===== src/rtl/tpu_seq_pkg.sv =====
// Shared definitions for the tpu_seq instruction sequencer: opcodes, FSM states, field offsets.
package tpu_seq_pkg;

   localparam logic [3:0] OpNop  = 4'h0;
   localparam logic [3:0] OpLdi  = 4'h1;
   localparam logic [3:0] OpLd   = 4'h2;
   localparam logic [3:0] OpSt   = 4'h3;
   localparam logic [3:0] OpAdd  = 4'h4;
   localparam logic [3:0] OpSub  = 4'h5;
   localparam logic [3:0] OpAnd  = 4'h6;
   localparam logic [3:0] OpOr   = 4'h7;
   localparam logic [3:0] OpXor  = 4'h8;
   localparam logic [3:0] OpShl  = 4'h9;
   localparam logic [3:0] OpJmp  = 4'hA;
   localparam logic [3:0] OpBeqz = 4'hB;
   localparam logic [3:0] OpHalt = 4'hF;

   localparam int unsigned OpLsb  = 12;
   localparam int unsigned RdLsb  = 8;
   localparam int unsigned RsLsb  = 4;
   localparam int unsigned ImmLsb = 0;

   typedef enum logic [2:0] {
      StIdle,
      StFetch,
      StDecode,
      StExec,
      StMemRd,
      StMemWait,
      StHalt
   } state_e;

   function automatic logic is_alu_op(input logic [3:0] op);
      return (op >= OpAdd) && (op <= OpShl);
   endfunction

   function automatic logic is_illegal_op(input logic [3:0] op);
      return (op == 4'hC) || (op == 4'hD) || (op == 4'hE);
   endfunction

endpackage


===== src/rtl/tpu_seq_alu.sv =====
// Combinational ALU for tpu_seq: ADD/SUB/AND/OR/XOR/SHL with zero and carry/borrow flags.
module tpu_seq_alu
   import tpu_seq_pkg::*;
#(
   parameter int unsigned DW = 16
) (
   input  logic [3:0]    op_i,
   input  logic [DW-1:0] a_i,
   input  logic [DW-1:0] b_i,
   output logic [DW-1:0] result_o,
   output logic          z_o,
   output logic          c_o,
   output logic          c_we_o
);

   always_comb begin
      result_o = a_i;
      c_o      = 1'b0;
      c_we_o   = 1'b0;
      case (op_i)
         OpAdd: begin
            {c_o, result_o} = {1'b0, a_i} + {1'b0, b_i};
            c_we_o          = 1'b1;
         end
         // The extra top bit of the difference is the borrow.
         OpSub: begin
            {c_o, result_o} = {1'b0, a_i} - {1'b0, b_i};
            c_we_o          = 1'b1;
         end
         OpAnd: result_o = a_i & b_i;
         OpOr:  result_o = a_i | b_i;
         OpXor: result_o = a_i ^ b_i;
         OpShl: begin
            result_o = {a_i[DW-2:0], 1'b0};
            c_o      = a_i[DW-1];
            c_we_o   = 1'b1;
         end
         default: ;
      endcase
      z_o = (result_o == '0);
   end

endmodule


===== src/rtl/tpu_seq.sv =====
// Instruction sequencer: ROM fetch handshake, decode, register file + ALU, RAM load/store.
// Define TPU_SEQ_TRACE_EN to add the o_TRACE_* instruction-retire trace port.
module tpu_seq
   import tpu_seq_pkg::*;
#(
   parameter int unsigned DW     = 16,
   parameter int unsigned NREG   = 8,
   parameter int unsigned PC_W   = 7,
   parameter int unsigned RAM_AW = 8
) (
   input  logic              i_SCLK,
   input  logic              i_RESET,
   input  logic              i_START,
   output logic              o_RD_RQST,
   output logic [PC_W-1:0]   o_ADDR,
   input  logic              i_ROM_READY,
   input  logic [15:0]       i_ROM_DATA,
   output logic              o_RAM_WEB,
   output logic              o_RAM_OEB,
   output logic [RAM_AW-1:0] o_RAM_ADDR,
   output logic [DW-1:0]     o_RAM_DATA,
   input  logic [DW-1:0]     i_RAM_DATA,
   output logic              o_BUSY,
   output logic              o_HALT,
   output logic              o_ILLEGAL
`ifdef TPU_SEQ_TRACE_EN
   ,
   output logic              o_TRACE_VALID,
   output logic [PC_W-1:0]   o_TRACE_PC,
   output logic [15:0]       o_TRACE_INST
`endif
);

   localparam int unsigned RW = $clog2(NREG);

   state_e            state_q, state_d;
   logic [PC_W-1:0]   pc_q, pc_d;
   logic [15:0]       ir_q;
   logic [DW-1:0]     regs_q [NREG];
   logic              z_q, c_q;
   logic              web_q, oeb_q;
   logic [RAM_AW-1:0] ram_addr_q;
   logic [DW-1:0]     ram_data_q;

   logic [3:0]        op;
   logic [RW-1:0]     rd, rs;
   logic [7:0]        imm;
   logic [DW-1:0]     rd_val, rs_val;
   logic [PC_W-1:0]   jump_tgt;
   logic [DW-1:0]     alu_result;
   logic              alu_z, alu_c, alu_c_we;
   logic              unused_ir;

   assign op       = ir_q[OpLsb +: 4];
   assign rd       = ir_q[RdLsb +: RW];
   assign rs       = ir_q[RsLsb +: RW];
   assign imm      = ir_q[ImmLsb +: 8];
   assign rd_val   = regs_q[rd];
   assign rs_val   = regs_q[rs];
   assign jump_tgt = PC_W'(imm);
   // Register-select bits above RW are ignored by design.
   assign unused_ir = ^ir_q;

   tpu_seq_alu #(
      .DW (DW)
   ) u_alu (
      .op_i     (op),
      .a_i      (rd_val),
      .b_i      (rs_val),
      .result_o (alu_result),
      .z_o      (alu_z),
      .c_o      (alu_c),
      .c_we_o   (alu_c_we)
   );

   always_comb begin
      state_d = state_q;
      pc_d    = pc_q;
      case (state_q)
         StIdle, StHalt: begin
            if (i_START) begin
               state_d = StFetch;
               pc_d    = '0;
            end
         end
         StFetch:  if (i_ROM_READY) state_d = StDecode;
         StDecode: state_d = (op == OpLd) ? StMemRd : StExec;
         StExec: begin
            state_d = (op == OpHalt) ? StHalt : StFetch;
            pc_d    = pc_q + PC_W'(1);
            if ((op == OpJmp) || ((op == OpBeqz) && (rd_val == '0))) pc_d = jump_tgt;
         end
         StMemRd: state_d = StMemWait;
         StMemWait: begin
            state_d = StFetch;
            pc_d    = pc_q + PC_W'(1);
         end
         default: state_d = StIdle;
      endcase
   end

   always_ff @(posedge i_SCLK) begin
      if (i_RESET) begin
         state_q    <= StIdle;
         pc_q       <= '0;
         ir_q       <= '0;
         z_q        <= 1'b0;
         c_q        <= 1'b0;
         web_q      <= 1'b1;
         oeb_q      <= 1'b1;
         ram_addr_q <= '0;
         ram_data_q <= '0;
         for (int i = 0; i < NREG; i++) regs_q[i] <= '0;
      end else begin
         state_q <= state_d;
         pc_q    <= pc_d;
         web_q   <= 1'b1;
         oeb_q   <= 1'b1;
         if ((state_q == StFetch) && i_ROM_READY) ir_q <= i_ROM_DATA;
         // Strobes are armed in DECODE so they land exactly on EXEC / MEM_RD.
         if ((state_q == StDecode) && ((op == OpSt) || (op == OpLd))) begin
            ram_addr_q <= RAM_AW'(imm);
            if (op == OpSt) begin
               web_q      <= 1'b0;
               ram_data_q <= rd_val;
            end else begin
               oeb_q <= 1'b0;
            end
         end
         if (state_q == StExec) begin
            if (op == OpLdi) regs_q[rd] <= DW'(imm);
            if (is_alu_op(op)) begin
               regs_q[rd] <= alu_result;
               z_q        <= alu_z;
               if (alu_c_we) c_q <= alu_c;
            end
         end
         if (state_q == StMemWait) regs_q[rd] <= i_RAM_DATA;
      end
   end

   assign o_RD_RQST  = (state_q == StFetch);
   assign o_ADDR     = pc_q;
   assign o_RAM_WEB  = web_q;
   assign o_RAM_OEB  = oeb_q;
   assign o_RAM_ADDR = ram_addr_q;
   assign o_RAM_DATA = ram_data_q;
   assign o_BUSY     = (state_q != StIdle) && (state_q != StHalt);
   assign o_HALT     = (state_q == StHalt);
   assign o_ILLEGAL  = (state_q == StExec) && is_illegal_op(op);

`ifdef TPU_SEQ_TRACE_EN
   assign o_TRACE_VALID = (state_q == StExec) || (state_q == StMemWait);
   assign o_TRACE_PC    = pc_q;
   assign o_TRACE_INST  = ir_q;
`endif

endmodule

===== config.mk =====
export PLATFORM = asap7
export DESIGN_NAME = tpu_seq
export DESIGN_NICKNAME = d
export VERILOG_FILES = /design/src/rtl/tpu_seq_pkg.sv /design/src/rtl/tpu_seq_alu.sv /design/src/rtl/tpu_seq.sv
export SDC_FILE = /design/constraint.sdc
export NUM_CORES = 1
export LEC_CHECK = 0
export ABC_AREA = 1
export BUFFER_PORTS_ARGS = -buffer_cell BUFx4_ASAP7_75t_R
export CORE_MARGIN = 1.2
export CORE_UTILIZATION = 54
export CORNER = BC
export CTS_CLUSTER_SIZE = 30
export DETAILED_ROUTE_END_ITERATION = 8
export PLACE_DENSITY = 0.74
export SLEW_MARGIN = 20
export SYNTH_ARGS = -nofsm -noshare
export SYNTH_HDL_FRONTEND = slang
export SYNTH_SLANG_ARGS = --single-unit

===== constraint.sdc =====
# times in ps, capacitances in fF
create_clock -name i_SCLK -period 1015 [get_ports i_SCLK]
set_input_delay 203 -clock i_SCLK [delete_from_list [all_inputs] [get_ports i_SCLK]]
set_output_delay 203 -clock i_SCLK [all_outputs]
set_load 0.5 [all_outputs]

Yosys cells after proc, flatten, opt, wreduce, memory -nomap -nowiden. Memories as Yosys holds them, arrays and structs flattened. A register that Yosys moved wholly into a read port is not among the register bits. Cells that the tools add are included.

Latch bits: 0. Bits in registers: 52. Memories: 1. Memory bits (writable): 128. Output and inout bits: 37. Bits in read-only memories: 0. Word-level logic and storage cells: 96.

Memory list: regs_q (depth 8, width 16, rd ports 2, clocked after memory_dff 2, write ports 8, line tpu_seq.sv:39) `logic [DW-1:0] regs_q [NREG];`.

Div/mod/pow operators: 0. Equality and inequality tests: 24. Add/sub/neg operators: 3. Bitwise operators: 6. Muxes and demuxes: 33. Shift-type cells: 0. $lt $le $gt $ge: 2. Reductions and logical operators: 20. Multipliers: 0.

Operator list (count): 16-bit one-hot mux with 6 select lines (1); 16-bit two-way mux (3); 4-bit equality test, second input constant (8); 3-bit two-way mux (9); 7-bit one-hot mux with 3 select lines (1); 3-bit one-hot mux with 6 select lines (1); 16-bit adder (1); 16-bit AND (1); 4-bit by 3-bit equality test with 1-bit output, second input constant (4); 16-bit logical NOT (1); 1-bit two-way mux (16); 16-bit OR (1); 16-bit OR reduction (1); 16-bit subtractor (1); 16-bit bitwise XOR (1); 7-bit two-way mux (2); 3-bit equality test, second input constant (3); 4-bit by 2-bit equality test with 1-bit output, second input constant (2); 7-bit by 1-bit adder with 7-bit output, second input constant (1); 3-bit by 2-bit equality test with 1-bit output, second input constant (2); 1-bit logical AND (6); 2-bit AND reduction (3); 3-bit nonzero test (2); 4-bit by 1-bit equality test with 1-bit output, second input constant (1); other kinds (11) (16).

Depth between registers and ports, before layout. Gate-level depths: netlist of the first run.

Depth in word-level cells: 10. Gate-level depth with buffers: 25. Gate-level depth less buffers: 23.

Cells and area by module. From an unflattened synthesis of the first run, not the netlist that was laid out.

Cells, all modules: 1832. Area total of the unflattened synthesis: 217.534 um^2.

Modules (own cells, without submodules): tpu_seq (instances 1, seq. area each 53.946 um^2, area each 163.558 um^2, cells an instance 1303); tpu_seq_alu (instances 1, seq. area each 0.000 um^2, area each 53.975 um^2, cells an instance 529).

Worst setup path after synthesis of the first run. No wires, ideal clock.

Path type: input port to flip-flop. Start point: input i_RESET. End point: memory regs_q[7][14]. Arrival: 424.1 ps. Path slack: 577.2 ps. Cell stages on the path: 11. Required time: 1001.3 ps. Setup time: 13.7 ps. Cell sequence: INVx1 AND3x1 AO21x1 AOI21x1 NOR2x1 NAND2x1 AND2x2 INVx1 BUFx2 OR2x2 OAI21x1.

RTL lines: start, declared (line tpu_seq.sv:12) `input logic i_RESET,`; end, declared (line tpu_seq.sv:39).

==> flow_metrics.py, run 1 <==
metrics = {
    "timing": {
        "worst_slack_ps": 411.3,
        "rsz0062_at_grt": "no",
        "clock.fmax_mhz": 1656,
        "whs_ps": 36.28,
        "worst_pin_slew_ps": 249.7,
        "finalSetupViolations": 0,
        "clock_skew_ps": 8.512,
        "setup_tns_ps": 0,
        "slew_headroom_pct": 21.96,
        "final.period_utilization_pct": 59.48,
        "finalHoldViolCount": 0,
        "period_needed_ps": 603.7,
        "drv_slew": 0,
    },
    "clocking": {
        "cts_max_level": 4,
        "clkTransAtPathRegs_ps": 16,
        "cts_resized": 0,
        "root_buffer": "BUFx4",
        "cts_setup_buffers": 0,
        "cts.sinks": 185,
        "cts_hold_buf": 0,
        "clock_latency_ps": 70,
        "cts.path.max_buffers": 2,
        "tritoncts": "built",
        "numCtsBuffers": 17,
    },
    "cells_and_area": {
        "instances_no_fill": 1799,
        "finalNetCount": 1684,
        "regArea_um2": 53.98,
        "multi_input_area_um2": 124.9,
        "nFillCells": 1911,
        "syn_to_final_growth_pct": 4.679,
        "drive_gt1_share_pct": 23.45,
        "antenna_cells": 0,
    },
    "synthesis": {
        "synth_flop_cell": "DFFHQNx1",
        "synth_commonest_cells": "AO21x1 (236), DFFHQNx1 (185), INVx1 (169), NAND2x1 (155), OAI21x1 (145)",
        "syn_nets": 1680,
        "yosysMostFrequentCell": "AO21x1",
        "yosysWarnings": 1,
        "syn_avg_cell_area_um2": 0.1197,
        "synth_area_um2": 196.6,
        "yosys.area.top_type": "DFFHQNx1",
        "syn_inst": 1643,
        "ys_seq_elements": 185,
        "synth_seq_area_share_pct": 27.44,
        "async_reset_ff_share_pct": 0,
        "synth.area.top_cells": "DFFHQNx1 (27%), AO21x1 (11%), OAI21x1 (8.6%), NAND2x1 (6.9%), AOI21x1 (6.2%)",
        "yosysTopAreaCellShare_pct": 27.44,
        "synth_cell_type_count": 43,
    },
    "critical_path": {
        "critPathArrivalTime_ps": 655,
        "crit_path_end_kind": "register",
        "r2r_cells": 22,
        "path_cells": "BUFx3 > INVx2 > OAI21x1 > NOR2x1 > OAI21x1 > NAND2x2 > NOR2x2 > NAND2x1 > OAI21x1 > XOR2x1 > NOR2x2 > INVx2 > NAND2x2 > NOR2x2 > NAND2x2 > NOR2x2 > NOR2x2 > OAI21x1 > AND2x2 > OAI21x1 > AOI21x1 > OAI21x1",
        "crit_fanout": 42,
        "r2r_end": "regs_q[6][14]$_SDFFCE_PN0P_",
        "cp-start-kind": "register",
        "critPathKind": "reg -> reg",
        "slowest_delay_ps": 114,
        "cp_slowest_cell": "INVx2",
        "required_ps": 1066,
        "crit_top_cell": "OAI21x1",
        "r2r_slack_ps": 411,
    },
    "routing": {
        "drtAntennaViolNets": 0,
        "vias": 14636,
        "wl_m2_um": 1655,
        "drt_iter0_markers": 328,
        "avgViaCountPerCell": 8.136,
        "dr_wl_m3_um": 2362,
        "first_pass_iters": 4,
        "route.detailed.drc": 0,
        "post_drt_wl_per_cell_um": 2.604,
        "m4_length_um": 523,
        "routed_wl_um": 4685,
    },
    "placed_design": {
        "place_inst": 1768,
        "routabilityCongestion": 0.5671,
        "port_buffers": 71,
        "place_ws_ps": 361.4,
        "hpwl_um": 3262,
    },
    "power": {
        "clockPowerShare_pct": 17.8,
        "ir_drop_uv": 2041,
        "internal-power_mw": 0.7866,
        "p_sw_mw": 0.6755,
        "power_density_mw_per_mm2": 7105,
        "total_leakage_power_nw": 137.9,
        "sw_frac_of_total_pct": 46.20,
        "p_seq_share_pct": 22.1,
        "combPwrFrac_pct": 60.1,
        "total_power_mw": 1.462,
    },
    "die": {
        "placementRows": 70,
        "fp.dieH_um": 21.48,
        "fp.dieArea_um2": 461.4,
        "ios": 73,
        "die_width_um": 21.48,
        "core_area_um2": 359.3,
        "start_util_pct": 54.73,
    },
    "global_route": {
        "busiest_layer": "M2",
        "grt_overflow": 0,
        "m3_usage_pct": 26.10,
        "use_m4_pct": 2.891,
        "grt_pass1_wl_um": 7085,
        "first_global_vias": 13126,
        "grt_max_degree": 66,
        "use_m2_pct": 27.58,
        "track_usage_pct": 12.28,
    },
    "run_status": {
        "status": "completed",
    },
    "min_path": {
        "min_from": "o_RAM_ADDR[0]$_SDFFE_PP0P_",
        "holdPathEnd": "o_RAM_ADDR[0]$_SDFFE_PP0P_",
        "worstHoldPathCells": 1,
        "hp-class": "reg -> reg",
    },
    "run": {
        "drv_cap": 0,
    },
}
metal layers:
metal | part of all wire, % | up-vias
M7 | 0 | -
M6 | 0 | 0
M5 | 3.1 | 0
M4 | 11 | 126
M3 | 50 | 966
M2 | 35 | 7991
M1 | - | 5553
kinds of logic after synthesis:
| kind of cell | after synthesis | share of synthesized area (%) |
|---|---|---|
| buf+inv | 280 | 9.055 |
| flops | 185 | 27.44 |
| fa+ha+maj | 2 | 0.1706 |
| simple gates | 477 | 23.57 |
| xor+xnor | 28 | 2.343 |
| compound gates | 671 | 37.42 |
worst max path at each step:
| stage | start | endpoint | slack (ps) | cells after the start |
|---|---|---|---|---|
| finish | register | regs_q[6][14]$_SDFFCE_PN0P_ | 411 | 22 |
| global route | register | regs_q[1][13]$_SDFFCE_PN0P_ | 403 | 22 |
| CTS | i_RESET | regs_q[1][14]$_SDFFCE_PN0P_ | 425 | 12 |
| detailed placement | i_RESET | regs_q[0][14]$_SDFFCE_PN0P_ | 361 | 12 |
| global placement | i_RESET | regs_q[0][13]$_SDFFCE_PN0P_ | 366 | 12 |
| floorplan | i_RESET | regs_q[7][14]$_SDFFCE_PN0P_ | 577 | 11 |
through the flow:
stage | cell area [um^2] | utilization (%)
5_1_grt | 205.8 | 57.29
6_report | 205.8 | 57.29
4_1_cts | 205.8 | 57.29
3_3_place_gp | 199.4 | 55.49
3_5_place_dp | 199.4 | 55.49
2_1_floorplan | 196.6 | -
critical path, delay by kind of cell, from the launching register on:
family | cells | cell delay [ps]
simple gates | 11 | 161
compound gates | 7 | 127
flops | 1 | 41
xor+xnor | 1 | 32
buf+inv | 3 | 152
state kept, by name, indices dropped and copies added, names as in the netlist, named ones only:
register / flops
regs_q: 128
o_RAM_WEB: 1
state_q: 3
ir_q: 15
o_RAM_OEB: 1
o_RAM_ADDR: 8
o_ADDR: 7
o_RAM_DATA: 16
cell type report:
type / count / area share [%]
Timing Repair Buffer: 79 / 3.861
Inverter: 186 / 4.123
Tap cell: 140 / 1.984
Multi-Input combinational cell: 1178 / 60.67
Clock inverter: 10 / 0.8501
Clock buffer: 21 / 2.288
Sequential cell: 185 / 26.23
power by group through the flow:
stage,clock network [mW],registers [mW],logic (mW)
CTS,0.261,0.323,0.874
detailed placement,0,0.333,0.872
global placement,0,0.333,0.865
global route,0.269,0.324,0.912
floorplan,0,0.323,0.810
finish,0.260,0.323,0.879
cell usage in the layout (no fill, tap or decap), types with 3 or more instances in the layout:
master,n
OAI21x1,145
OR4x1,3
XOR2x1,8
OA21x2,46
NAND2x2,28
XOR2x2,14
AOI21x1,105
NOR2x2,28
AO32x1,8
INVx6,4
AO21x1,236
AO22x1,4
AND4x1,6
OAI22x1,72
INVx3,3
BUFx3,8
OR3x1,10
INVx2,15
OA211x2,35
NAND3x1,12
DFFHQNx1,183
OR2x2,51
AND2x2,48
BUFx10,16
NAND2x1,155
XNOR2x2,6
AND3x1,29
INVx1,169
NOR2x1,100
BUFx4,72
AOI22x1,16
(Power assumes the default switching activity.)
==> run 2: changes to the inputs <==
--- a/config.mk
+++ b/config.mk
@@ -5,7 +5,7 @@
 export SDC_FILE = /design/constraint.sdc
 export NUM_CORES = 1
 export LEC_CHECK = 0
-export ABC_AREA = 1
+export ABC_AREA = 0
 export BUFFER_PORTS_ARGS = -buffer_cell BUFx4_ASAP7_75t_R
 export CORE_MARGIN = 1.2
 export CORE_UTILIZATION = 54
==> constraint.sdc (replaced) <==
# times in ps, capacitances in fF
create_clock -name i_SCLK -period 580 [get_ports i_SCLK]
set_input_delay 116 -clock i_SCLK [delete_from_list [all_inputs] [get_ports i_SCLK]]
set_output_delay 116 -clock i_SCLK [all_outputs]
set_load 0.5 [all_outputs]
==> run 2 against run 1 <==
Compared with the run above:
- critical endpoint is now regs_q[5][15]$_SDFFCE_PN0P_
- clock-buffer cell count down 3
- global-route usage up 0.64 points
- clock power up 62%
==> flow_metrics.py, run 2 <==
metrics = {
    "cells_and_area": {
        "top_register": "regs_q",
        "layout_common_cells": "NAND2x1 (192), DFFHQNx1 (183), INVx1 (175)",
        "instances_no_fill": 1868,
        "final_common_cell": "NAND2x1",
        "fin_area_um2": 209.9,
        "regArea_um2": 53.99,
        "antenna_cells": 0,
        "finalNetCount": 1752,
        "drive_gt1_share_pct": 32.12,
        "multi_input_area_um2": 127.7,
        "largest_reg_flops": 128,
        "nFillCells": 1970,
        "syn_to_final_growth_pct": 4.828,
    },
    "timing": {
        "finalHoldViolCount": 0,
        "rsz0062_at_grt": "no",
        "clock_skew_ps": 5.926,
        "worst_slack_ps": 61.48,
        "period_needed_ps": 518.5,
        "drv_slew": 0,
        "setup_tns_ps": 0,
        "finalSetupViolations": 0,
        "slew_headroom_pct": 44.77,
        "clock.fmax_mhz": 1929,
        "worst_pin_slew_ps": 176.8,
        "final.period_utilization_pct": 89.40,
    },
    "synthesis": {
        "yosysMostFrequentCell": "NAND2x1",
        "synth_commonest_cells": "NAND2x1 (192), DFFHQNx1 (185), INVx1 (176), OA211x2 (173), AO21x1 (167)",
        "syn_avg_cell_area_um2": 0.1157,
        "async_reset_ff_share_pct": 0,
        "synth_cell_type_count": 50,
        "syn_inst": 1730,
        "yosysTopAreaCellShare_pct": 26.94,
        "synth.area.top_cells": "DFFHQNx1 (27%), OA211x2 (10%), NAND2x1 (8.4%), AO21x1 (7.3%), OR3x1 (5.4%)",
        "syn_nets": 1767,
        "synth_flop_cell": "DFFHQNx1",
        "synth_seq_area_share_pct": 26.94,
        "yosys.area.top_type": "DFFHQNx1",
        "yosysWarnings": 1,
        "synth_area_um2": 200.2,
        "ys_seq_elements": 185,
    },
    "routing": {
        "first_pass_iters": 4,
        "drt_iter0_markers": 509,
        "post_drt_wl_per_cell_um": 2.729,
        "vias": 16333,
        "drtAntennaViolNets": 0,
        "route.detailed.drc": 0,
        "avgViaCountPerCell": 8.744,
        "routed_wl_um": 5097,
    },
    "critical_path": {
        "critPathKind": "reg -> reg",
        "crit_fanout": 18,
        "crit_path_end_kind": "register",
        "critPathArrivalTime_ps": 577,
        "cp-start-kind": "register",
        "r2r_cells": 14,
        "required_ps": 638,
    },
    "clocking": {
        "cts_resized": 0,
        "cts_max_level": 4,
        "root_buffer": "BUFx4",
        "clock_latency_ps": 68,
        "cts_hold_buf": 0,
        "cts.path.max_buffers": 2,
        "numCtsBuffers": 17,
        "clkTransAtPathRegs_ps": 16,
        "tritoncts": "built",
        "cts_setup_buffers": 0,
        "cts.sinks": 185,
    },
    "power": {
        "power_density_mw_per_mm2": 13280,
        "ir_drop_uv": 4395,
        "total_leakage_power_nw": 154.9,
    },
    "placed_design": {
        "routabilityCongestion": 0.5919,
        "place_ws_ps": 70.19,
        "hpwl_um": 3519,
        "dpl_cell_area_um2": 203.0,
        "place_inst": 1835,
        "port_buffers": 71,
    },
    "die": {
        "placementRows": 70,
        "fp.dieArea_um2": 468.9,
        "core_area_um2": 362.3,
        "ios": 73,
        "start_util_pct": 55.26,
        "fp.dieH_um": 21.66,
        "die_width_um": 21.66,
    },
    "min_path": {
        "hp-class": "reg -> reg",
        "worstHoldPathCells": 2,
    },
    "global_route": {
        "first_global_vias": 13789,
        "grt_max_degree": 116,
        "grt_overflow": 0,
        "track_usage_pct": 12.92,
        "grt_pass1_wl_um": 7582,
    },
    "run": {
        "drv_cap": 0,
    },
    "run_status": {
        "status": "completed",
    },
}
==> run 2: layout make-up <==
type | instances | share of cell area [%]
clock buffers | 18 | 1.639
clock inverters | 14 | 1.480
inverters | 178 | 3.730
multi-input cells | 1238 | 60.83
flip-flops and latches | 185 | 25.72
well taps | 140 | 1.945
repair buffers | 95 | 4.647
==> run 2: cell families after synthesis <==
| group | after synthesis | synth area share (%) |
|---|---|---|
| AOI/OAI and AO/OA | 579 | 32.86 |
| adders and majority gates | 9 | 0.6263 |
| and+or+nand+nor | 620 | 27.88 |
| DFF | 185 | 26.94 |
| xor gates and xnor gates | 30 | 2.403 |
| buffers and inverters | 307 | 9.285 |
==> run 2: layer usage <==
| metal | part of all wire, % | vias to the layer above | wire length, um | global-route usage, % |
|---|---|---|---|---|
| M1 | - | 6115 | - | - |
| M2 | 36 | 8895 | 1854 | 30.59 |
| M3 | 49 | 1208 | 2509 | 26.26 |
| M4 | 12 | 115 | 625 | 2.932 |
| M5 | 2.1 | 0 | 108 | 2.734 |
| M6 | 0 | 0 | 0 | 0 |
| M7 | 0 | - | 0 | 0 |
==> run 2: final timing paths <==
| path | start | to | slack (ps) |
|---|---|---|---|
| setup / recovery | register | regs_q[5][15]$_SDFFCE_PN0P_ | 61 |
| hold / removal | o_ADDR[6]$_SDFFE_PP0P_ | o_ADDR[6]$_SDFFE_PP0P_ | 49 |
| setup reg to reg | register | regs_q[5][15]$_SDFFCE_PN0P_ | 61 |
| hold reg to reg | o_ADDR[6]$_SDFFE_PP0P_ | o_ADDR[6]$_SDFFE_PP0P_ | 49 |
==> run 2: worst max-delay path, cell delays in order, from the launching register on <==
cell and delay (ps):
DFFHQNx3 65, BUFx3 33, NAND2x1 8, OA211x2 28
OR3x2 34, AO22x1 39, OR4x1 61, AO221x1 45
OA31x2 25, AO221x2 30, AOI211x1 24, OA31x2 30
AOI211x1 11, OAI22x1 33, AO21x2 26
==> run 2: stage by stage <==
step                      util [%]  power [mW]  hold WS [ps]
after floorplan                  -       2.205         47.11
after global placement       56.03       2.337         48.32
after detailed placement     56.03       2.353         48.19
after CTS                    57.84       2.760         48.62
after global routing         57.93       2.859         50.18
final                        57.93       2.787         48.68
==> run 2: where the power goes <==
part / internal [mW] / leakage, nW / switching (mW) / total (mW)
Clock: 0.191 / 4.79 / 0.229 / 0.420
Combinational: 0.834 / 120 / 0.971 / 1.80
Sequential: 0.524 / 30.5 / 0.0385 / 0.562
==> run 3: changes to the inputs <==
--- a/config.mk
+++ b/config.mk
@@ -7,6 +7,7 @@
 export LEC_CHECK = 0
 export ABC_AREA = 0
 export BUFFER_PORTS_ARGS = -buffer_cell BUFx4_ASAP7_75t_R
+export CORE_ASPECT_RATIO = 2
 export CORE_MARGIN = 1.2
 export CORE_UTILIZATION = 54
 export CORNER = BC
==> run 3 against run 2 <==
Compared with the run above:
- sequential share of layout area is 0.48 points lower
- first-iteration DRC count is 7.3% lower
- wire length is 5.6% higher
- die area is 1.2% higher
- maximum frequency is 1.9% lower
- clock skew is 1.1 ps higher
- global-route usage is 0.44 points higher
- critical path depth stayed put
- sequential power is 1% higher
- cell area is 1.9% higher
- critical path type unchanged
- critical endpoint is now regs_q[6][15]$_SDFFCE_PN0P_
- largest power group unchanged
- highest routed layer is now M7
==> flow_metrics.py, run 3 (synthesized netlist as in run 2, its figures left out) <==
metrics = {
    "timing": {
        "clock_skew_ps": 7.011,
        "finalHoldViolCount": 0,
        "worst_slack_ps": 51.60,
        "rsz0062_at_grt": "no",
        "finalSetupViolations": 0,
        "clock.fmax_mhz": 1892,
        "final.period_utilization_pct": 91.10,
        "worst_pin_slew_ps": 241.6,
        "period_needed_ps": 528.4,
        "slew_headroom_pct": 24.49,
        "setup_tns_ps": 0,
        "drv_slew": 0,
        "whs_ps": 49.07,
    },
    "placed_design": {
        "place_ws_ps": 64.27,
        "routabilityCongestion": 0.6240,
        "dpl_cell_area_um2": 205.4,
        "port_buffers": 71,
        "hpwl_um": 3939,
    },
    "critical_path": {
        "critPathTopFamily": "compound AO/OA/AOI/OAI gates",
        "cp-start-kind": "register",
        "path_cells": "BUFx6f > NAND2x1 > OA211x2 > OR3x2 > AO22x1 > OR4x1 > AO221x1 > OA31x2 > AO221x2 > AOI211x1 > OA31x2 > AOI211x1 > OAI22x1 > AO21x2",
        "cp_slowest_cell": "DFFHQNx3",
        "crit_path_end_kind": "register",
        "crit_buf_inv": 1,
        "slowest_delay_ps": 66,
        "crit_fanout": 32,
        "critPathKind": "reg -> reg",
        "critPathArrivalTime_ps": 579,
        "required_ps": 630,
    },
    "die": {
        "die_width_um": 16.02,
        "ios": 73,
        "fp.dieH_um": 29.63,
        "start_util_pct": 54.71,
        "core_area_um2": 366.0,
        "placementRows": 100,
        "fp.dieArea_um2": 474.5,
    },
    "power": {
        "ir_drop_uv": 4514,
        "total_leakage_power_nw": 157.9,
        "power_density_mw_per_mm2": 13780,
    },
    "routing": {
        "drtAntennaViolNets": 0,
        "dr_wl_m3_um": 3089,
        "avgViaCountPerCell": 8.523,
        "drt_iter0_markers": 472,
        "route.detailed.drc": 0,
        "first_pass_iters": 4,
        "vias": 16467,
        "routed_wl_um": 5380,
        "post_drt_wl_per_cell_um": 2.785,
        "top_layer": "M7",
        "wl_m2_um": 1596,
        "m4_length_um": 406,
    },
    "min_path": {
        "hp-class": "reg -> reg",
    },
    "cells_and_area": {
        "largest_reg_flops": 128,
        "finalNetCount": 1756,
        "drive_gt1_share_pct": 32.27,
        "antenna_cells": 0,
        "layout_common_cells": "NAND2x1 (192), DFFHQNx1 (183), INVx1 (175)",
        "syn_to_final_growth_pct": 6.801,
        "final_common_cell": "NAND2x1",
        "fin_area_um2": 213.8,
        "top_register": "regs_q",
    },
    "clocking": {
        "clkTransAtPathRegs_ps": 12,
        "cts_resized": 0,
        "cts.sinks": 185,
        "clock_latency_ps": 63,
        "cts.path.max_buffers": 2,
        "numCtsBuffers": 17,
        "tritoncts": "built",
        "cts_setup_buffers": 0,
        "cts_max_level": 4,
        "root_buffer": "BUFx8",
        "cts_hold_buf": 0,
    },
    "global_route": {
        "track_usage_pct": 13.35,
        "grt_pass1_wl_um": 7930,
        "grt_max_degree": 116,
        "grt_overflow": 0,
        "first_global_vias": 14603,
    },
    "run": {
        "drv_cap": 0,
    },
    "run_status": {
        "status": "completed",
    },
}
==> run 3: cell count changes in the layout (fill, tap and decap cells not counted), moves of 2 or more <==
cell / delta
BUFx10: -16
BUFx16f: +15
BUFx6f: +3
BUFx3: +2
CKINVDCx5p33: +2
CKINVDCx8: -2
==> run 3: worst register-to-register path: cells and delay by family, from the launching register on <==
| family | cells | stage delay (ps) |
|---|---|---|
| AO/OA/AOI/OAI | 10 | 306 |
| AND/OR/NAND/NOR | 3 | 109 |
| flip-flops | 1 | 66 |
| buffers and inverters | 1 | 37 |
==> run 3: per-layer routing <==
metal / track usage (%) / up-vias
M1: - / 6123
M2: 23.98 / 9058
M3: 32.97 / 1075
M4: 1.475 / 203
M5: 5.239 / 4
M6: 0.01289 / 4
M7: 0.2738 / -
==> run 3: area by class of cell <==
| type | instances | area, um^2 |
|---|---|---|
| timing repair buffer | 99 | 10.05 |
| clock inverter | 13 | 2.479 |
| tap | 200 | 5.832 |
| inverter | 178 | 7.829 |
| sequential | 185 | 53.99 |
| multi-input combinational | 1238 | 127.7 |
| fill | 2029 | 152.1 |
| clock buffer | 19 | 5.978 |
==> run 3: path summary, 6_finish.rpt <==
path	startpoint	endpoint	slack (ps)	cells past startpoint
hold / removal	o_ADDR[6]$_SDFFE_PP0P_	o_ADDR[6]$_SDFFE_PP0P_	49	2
hold reg to reg	o_ADDR[6]$_SDFFE_PP0P_	o_ADDR[6]$_SDFFE_PP0P_	49	2
setup reg to reg	register	regs_q[6][15]$_SDFFCE_PN0P_	52	14
setup / recovery	register	regs_q[6][15]$_SDFFCE_PN0P_	52	14
==> run 3: stage by stage <==
stage | util, % | std cells | power (mW)
floorplan | - | 1730 | 2.205
global placement | 56.12 | 1900 | 2.350
detailed placement | 56.12 | 1900 | 2.372
CTS | 58.43 | 1932 | 2.920
global route | 58.43 | 1932 | 3.007
finish | 58.43 | 1932 | 2.946
==> run 3: power by group <==
group | total [mW] | internal [mW] | leakage [nW] | switching [mW]
Clock | 0.556 | 0.318 | 7.28 | 0.238
Combinational | 1.82 | 0.833 | 120 | 0.989
Sequential | 0.568 | 0.525 | 30.5 | 0.0432
